## src/rtl/uart_loader.sv

```systemverilog
// uart_loader: program-load frame parser fed by uart_sr.
// Frame: start address S, length N, N data words, checksum C (sum of data mod 2^16).
// Each data word is written to memory at S+index; the CPU is held in reset
// while a frame is in flight. Completion or failure is reported on sticky flags.
//
// Ports:
//   clk             system clock
//   rst             asynchronous active-low reset
//   uart_word_ready word-available level from uart_sr (rising edge = new word)
//   uart_word       assembled word, valid while uart_word_ready is high
//   mem_wr          single-cycle memory write strobe
//   mem_addr        write address (low ADDR_WIDTH bits of S+index)
//   mem_data        write data
//   cpu_hold        high while a frame is in progress
//   done            sticky: last frame completed with matching checksum
//   error           sticky: last frame failed (checksum mismatch or timeout)
module uart_loader #(
  parameter int unsigned ADDR_WIDTH     = 16,
  parameter int unsigned TIMEOUT_CYCLES = 1 << 20,
  parameter int unsigned WORD_WIDTH     = 16
) (
  input  logic                  clk,
  input  logic                  rst,
  input  logic                  uart_word_ready,
  input  logic [WORD_WIDTH-1:0] uart_word,
  output logic                  mem_wr,
  output logic [ADDR_WIDTH-1:0] mem_addr,
  output logic [WORD_WIDTH-1:0] mem_data,
  output logic                  cpu_hold,
  output logic                  done,
  output logic                  error
);

  localparam int unsigned CNT_W = $clog2(TIMEOUT_CYCLES + 1);

  typedef enum logic [1:0] {
    IDLE,
    LEN,
    DATA,
    CSUM
  } state_t;

  state_t                state_q, state_d;
  logic                  word_q, word_d;
  logic [WORD_WIDTH-1:0] start_q, start_d;
  logic [WORD_WIDTH-1:0] len_q, len_d;
  logic [WORD_WIDTH-1:0] idx_q, idx_d;
  logic [WORD_WIDTH-1:0] sum_q, sum_d;
  logic [CNT_W-1:0]      cnt_q, cnt_d;
  logic                  mem_wr_q, mem_wr_d;
  logic [ADDR_WIDTH-1:0] mem_addr_q, mem_addr_d;
  logic [WORD_WIDTH-1:0] mem_data_q, mem_data_d;
  logic                  cpu_hold_q, cpu_hold_d;
  logic                  done_q, done_d;
  logic                  error_q, error_d;

  logic                  word_event;
  logic                  timeout;
  logic [WORD_WIDTH-1:0] idx_next;

  always_comb begin
    state_d    = state_q;
    start_d    = start_q;
    len_d      = len_q;
    idx_d      = idx_q;
    sum_d      = sum_q;
    cnt_d      = '0;
    mem_wr_d   = 1'b0;
    mem_addr_d = mem_addr_q;
    mem_data_d = mem_data_q;
    cpu_hold_d = cpu_hold_q;
    done_d     = done_q;
    error_d    = error_q;

    word_d     = uart_word_ready;
    word_event = uart_word_ready & ~word_q;
    idx_next   = idx_q + WORD_WIDTH'(1);

    // An event on the same edge as the expiry wins: the timeout is suppressed.
    timeout = (state_q != IDLE) && !word_event &&
              (cnt_q == CNT_W'(TIMEOUT_CYCLES - 1));

    if (state_q != IDLE && !word_event) begin
      cnt_d = cnt_q + CNT_W'(1);
    end

    case (state_q)
      IDLE: begin
        if (word_event) begin
          start_d    = uart_word;
          done_d     = 1'b0;
          error_d    = 1'b0;
          cpu_hold_d = 1'b1;
          state_d    = LEN;
        end
      end
      LEN: begin
        if (word_event) begin
          len_d   = uart_word;
          idx_d   = '0;
          sum_d   = '0;
          state_d = (uart_word != '0) ? DATA : CSUM;
        end
      end
      DATA: begin
        if (word_event) begin
          mem_wr_d   = 1'b1;
          mem_addr_d = ADDR_WIDTH'(start_q + idx_q);
          mem_data_d = uart_word;
          sum_d      = sum_q + uart_word;
          idx_d      = idx_next;
          if (idx_next == len_q) begin
            state_d = CSUM;
          end
        end
      end
      CSUM: begin
        if (word_event) begin
          done_d     = (uart_word == sum_q);
          error_d    = (uart_word != sum_q);
          cpu_hold_d = 1'b0;
          state_d    = IDLE;
        end
      end
      default: state_d = IDLE;
    endcase

    if (timeout) begin
      error_d    = 1'b1;
      cpu_hold_d = 1'b0;
      cnt_d      = '0;
      state_d    = IDLE;
    end
  end

  always_ff @(posedge clk or negedge rst) begin
    if (!rst) begin
      state_q    <= IDLE;
      word_q     <= 1'b0;
      start_q    <= '0;
      len_q      <= '0;
      idx_q      <= '0;
      sum_q      <= '0;
      cnt_q      <= '0;
      mem_wr_q   <= 1'b0;
      mem_addr_q <= '0;
      mem_data_q <= '0;
      cpu_hold_q <= 1'b0;
      done_q     <= 1'b0;
      error_q    <= 1'b0;
    end else begin
      state_q    <= state_d;
      word_q     <= word_d;
      start_q    <= start_d;
      len_q      <= len_d;
      idx_q      <= idx_d;
      sum_q      <= sum_d;
      cnt_q      <= cnt_d;
      mem_wr_q   <= mem_wr_d;
      mem_addr_q <= mem_addr_d;
      mem_data_q <= mem_data_d;
      cpu_hold_q <= cpu_hold_d;
      done_q     <= done_d;
      error_q    <= error_d;
    end
  end

  assign mem_wr   = mem_wr_q;
  assign mem_addr = mem_addr_q;
  assign mem_data = mem_data_q;
  assign cpu_hold = cpu_hold_q;
  assign done     = done_q;
  assign error    = error_q;

endmodule

```

## config.mk

```make
export PLATFORM = asap7
export DESIGN_NAME = uart_loader
export DESIGN_NICKNAME = d
export VERILOG_FILES = /design/src/rtl/uart_loader.sv
export SDC_FILE = /design/constraint.sdc
export NUM_CORES = 1
export LEC_CHECK = 0
export BUFFER_PORTS_ARGS = -buffer_cell BUFx4_ASAP7_75t_R
export CAP_MARGIN = 20
export CORE_UTILIZATION = 57
export CORNER = TC
export CTS_BUF_LIST = BUFx4_ASAP7_75t_R
export DETAILED_ROUTE_END_ITERATION = 16
export GPL_ROUTABILITY_DRIVEN = 0
export HOLD_SLACK_MARGIN = 6.0
export PLACE_DENSITY = 0.8
export SLEW_MARGIN = 30
export SYNTH_ARGS = -nofsm -noshare
export SYNTH_HDL_FRONTEND = slang
export SYNTH_SLANG_ARGS = --single-unit
```

## constraint.sdc

```tcl
# times in ps, capacitances in fF
create_clock -name clk -period 400 [get_ports clk]
set_clock_uncertainty 15 [all_clocks]
set_input_delay 80 -clock clk [delete_from_list [all_inputs] [get_ports clk]]
set_output_delay 80 -clock clk [all_outputs]
set_load 10 [all_outputs]
```

==> impl_metrics.ini <==
[run_status]
outcome = finished, final reports clean

[setup_path]
cp_max_fo = 8
worstSetupPathType = reg -> reg
critical_path_arrival_ps = 436
slowest_delay_ps = 67
critPathTopFamily = simple AND/OR/NAND/NOR gates
start_kind = flop
end_kind = flop
worstPathRequired_ps = 441
r2r_slack_ps = 5
crit_path_cell_trace = OR4x2 -> BUFx6f -> NOR2x1 -> XNOR2x2 -> OR4x1 -> OR5x1 -> OAI21x1 -> AO32x1
slowest_stage = DFFASRHQNx1
critPathBufInv = 1

[clocking]
cts_made_buffers = 17
clk_pin_slew_worst_paths_ps = 24
cts_tree = done
htree_levels = 4
cts_buffer_depth = 2
clk_latency_ps = 77
cts.sinks = 124
root_buffer = BUFx4

[floorplanning]
core_area_um2 = 207
die_x_um = 16.5
num_rows = 53
start_util = 0.582
dieHeight_um = 16.5
io_pins = 55
fp.dieArea_um2 = 274

[cells_and_area]
drive_gt1_frac = 0.350
diodes = 0
final_util = 0.671
synthToLayoutAreaGrowth_pct = 15.2
fin_nets = 1074
final_area_um2 = 139

[global_routing]
top_usage_layer = M2
grtUsageTotal = 0.0989
grt_pass1_wl_mm = 3.61
m2_usage = 0.235
grt_use_m3 = 0.202
gr-total-overflow = 0
grt.m4_usage = 0.0228
grt_pass1_vias = 7517
grt_max_degree = 56

[placement]
placed_area_um2 = 135
place_ws_ps = -3.57
numPortBuffers = 54
dp_hpwl_mm = 1.61

[synthesis]
yosysTopAreaCellShare = 0.390
ys_async_sr_fraction = 1.00
synth.cells.most_frequent = DFFASRHQNx1, AO21x1, INVx1, BUFx2, NAND2x1
yosys_warnings = 1
syn-cell-area_um2 = 121
synth_area_leaders = DFFASRHQNx1, AO21x1, XNOR2x2
yosysMostFrequentCell = DFFASRHQNx1
syn_inst = 855
avgSynthCellArea_um2 = 0.141
synthDistinctLibCells = 36
yosysTopAreaCell = DFFASRHQNx1
synth-main-ff-cell = DFFASRHQNx1
ys_ff_latch = 124
yosysSeqAreaShare = 0.390

[power]
vdd_drop_max_mv = 4.49
power.density_nw_per_um2 = 15700
p_leak_nw = 98.3

[timing]
timing.final.crit_share = 0.987
fin_ws_ps = 5.02
relSlewSlack = 0.496
rsz0062_at_grt = no
hold_viol_final = 0
setup-violations-final = 0
worst_pin_slew_ps = 161
finalCriticalPeriod_ps = 395
fmax_mhz = 2530
slew_viol_final = 0

[job]
max_cap_viol_count = 0

[detailed_routing]
firstDrtPassIters = 4
wl_per_cell_um = 1.89
vias = 8385
viasPerCell = 7.16
finalWirelength_mm = 2.22
drtIter0Drc = 170
ant_nets = 0
drc = 0

[worst_hold_path]
worstHoldPathType = in -> async
## layout make-up
type / count / area (µm²)
Clock buffer: 18 / 1.84
Inverter: 80 / 3.54
Tie cell: 124 / 5.42
Clock inverter: 13 / 0.962
Tap cell: 106 / 3.09
Timing Repair Buffer: 114 / 11.1
Fill cell: 1053 / 68.1
Sequential cell: 124 / 47.0
Multi-Input combinational cell: 592 / 65.9
## stage by stage
step | power, mW | TNS (ps) | hold slack, ps | cells
global placement | 1.92 | -1.31 | 42.6 | 1130
CTS | 2.17 | 0 | 12.1 | 1164
detailed placement | 1.93 | -3.57 | 43.1 | 1130
floorplan | 1.72 | -37.1 | 41.0 | 978
global route | 2.26 | 0 | 7.94 | 1171
finish | 2.19 | 0 | 11.1 | 1171
## registers in the layout, summed over array words and instances, names as in the netlist, 2 cells and up
register,flops
sum_q,16
start_q,16
len_q,16
idx_q,16
mem_addr,16
mem_data,16
cnt_q,21
state_q,2
## cell families after synthesis
| family | synth area share |
|---|---|
| XOR/XNOR | 0.106 |
| buffers and inverters | 0.0641 |
| adder cells (fa/ha/maj) | 0.0186 |
| AO/OA/AOI/OAI | 0.207 |
| flip-flops | 0.390 |
| AND/OR/NAND/NOR | 0.214 |
| other | 0.000363 |
## placed cells by master (no fill, tap or decap), drive strengths merged, types with 42 or more instances in the layout
| cell | n |
|---|---|
| BUF | 132 |
| TIEHI | 124 |
| DFFASRHQN | 124 |
| INV | 93 |
| AND3 | 42 |
| NAND2 | 54 |
| AND2 | 45 |
| AO21 | 85 |
| NOR2 | 46 |
## timing repair
item | CTS | global route
resized for setup | 1 | 4
hold buffers | 2 | 0
setup endpoints to repair | 1 | 4
setup buffers | 1 | 7
endpoints found under the hold margin | 13 | 0
pin swaps | 1 | 4
## worst paths after layout
path | startpoint | endpoint | cells after the start
setup / recovery | idx_q[0] | state_q[0] | 8
max in group asynchronous | rst | mem_addr[11] | 3
hold / removal | rst | mem_data[10] | 2
hold reg to reg | mem_addr[0] | mem_addr[0] | 1
setup reg to reg | idx_q[0] | state_q[0] | 8
min in group clk | uart_word_ready | word_q | 2
## power by group
part | switching, mW | internal [mW] | total (mW)
clock network | 0.144 | 0.0920 | 0.236
logic | 0.672 | 0.641 | 1.31
registers | 0.120 | 0.518 | 0.638
total | 0.936 | 1.25 | 2.19
## per-layer routing
metal  routed length, µm  share of wire
M2                   804           0.36
M3                  1130           0.51
M4                   239           0.11
M5                    48          0.022
M6                     0              0
M7                     0              0
(Power assumes the default switching activity.)
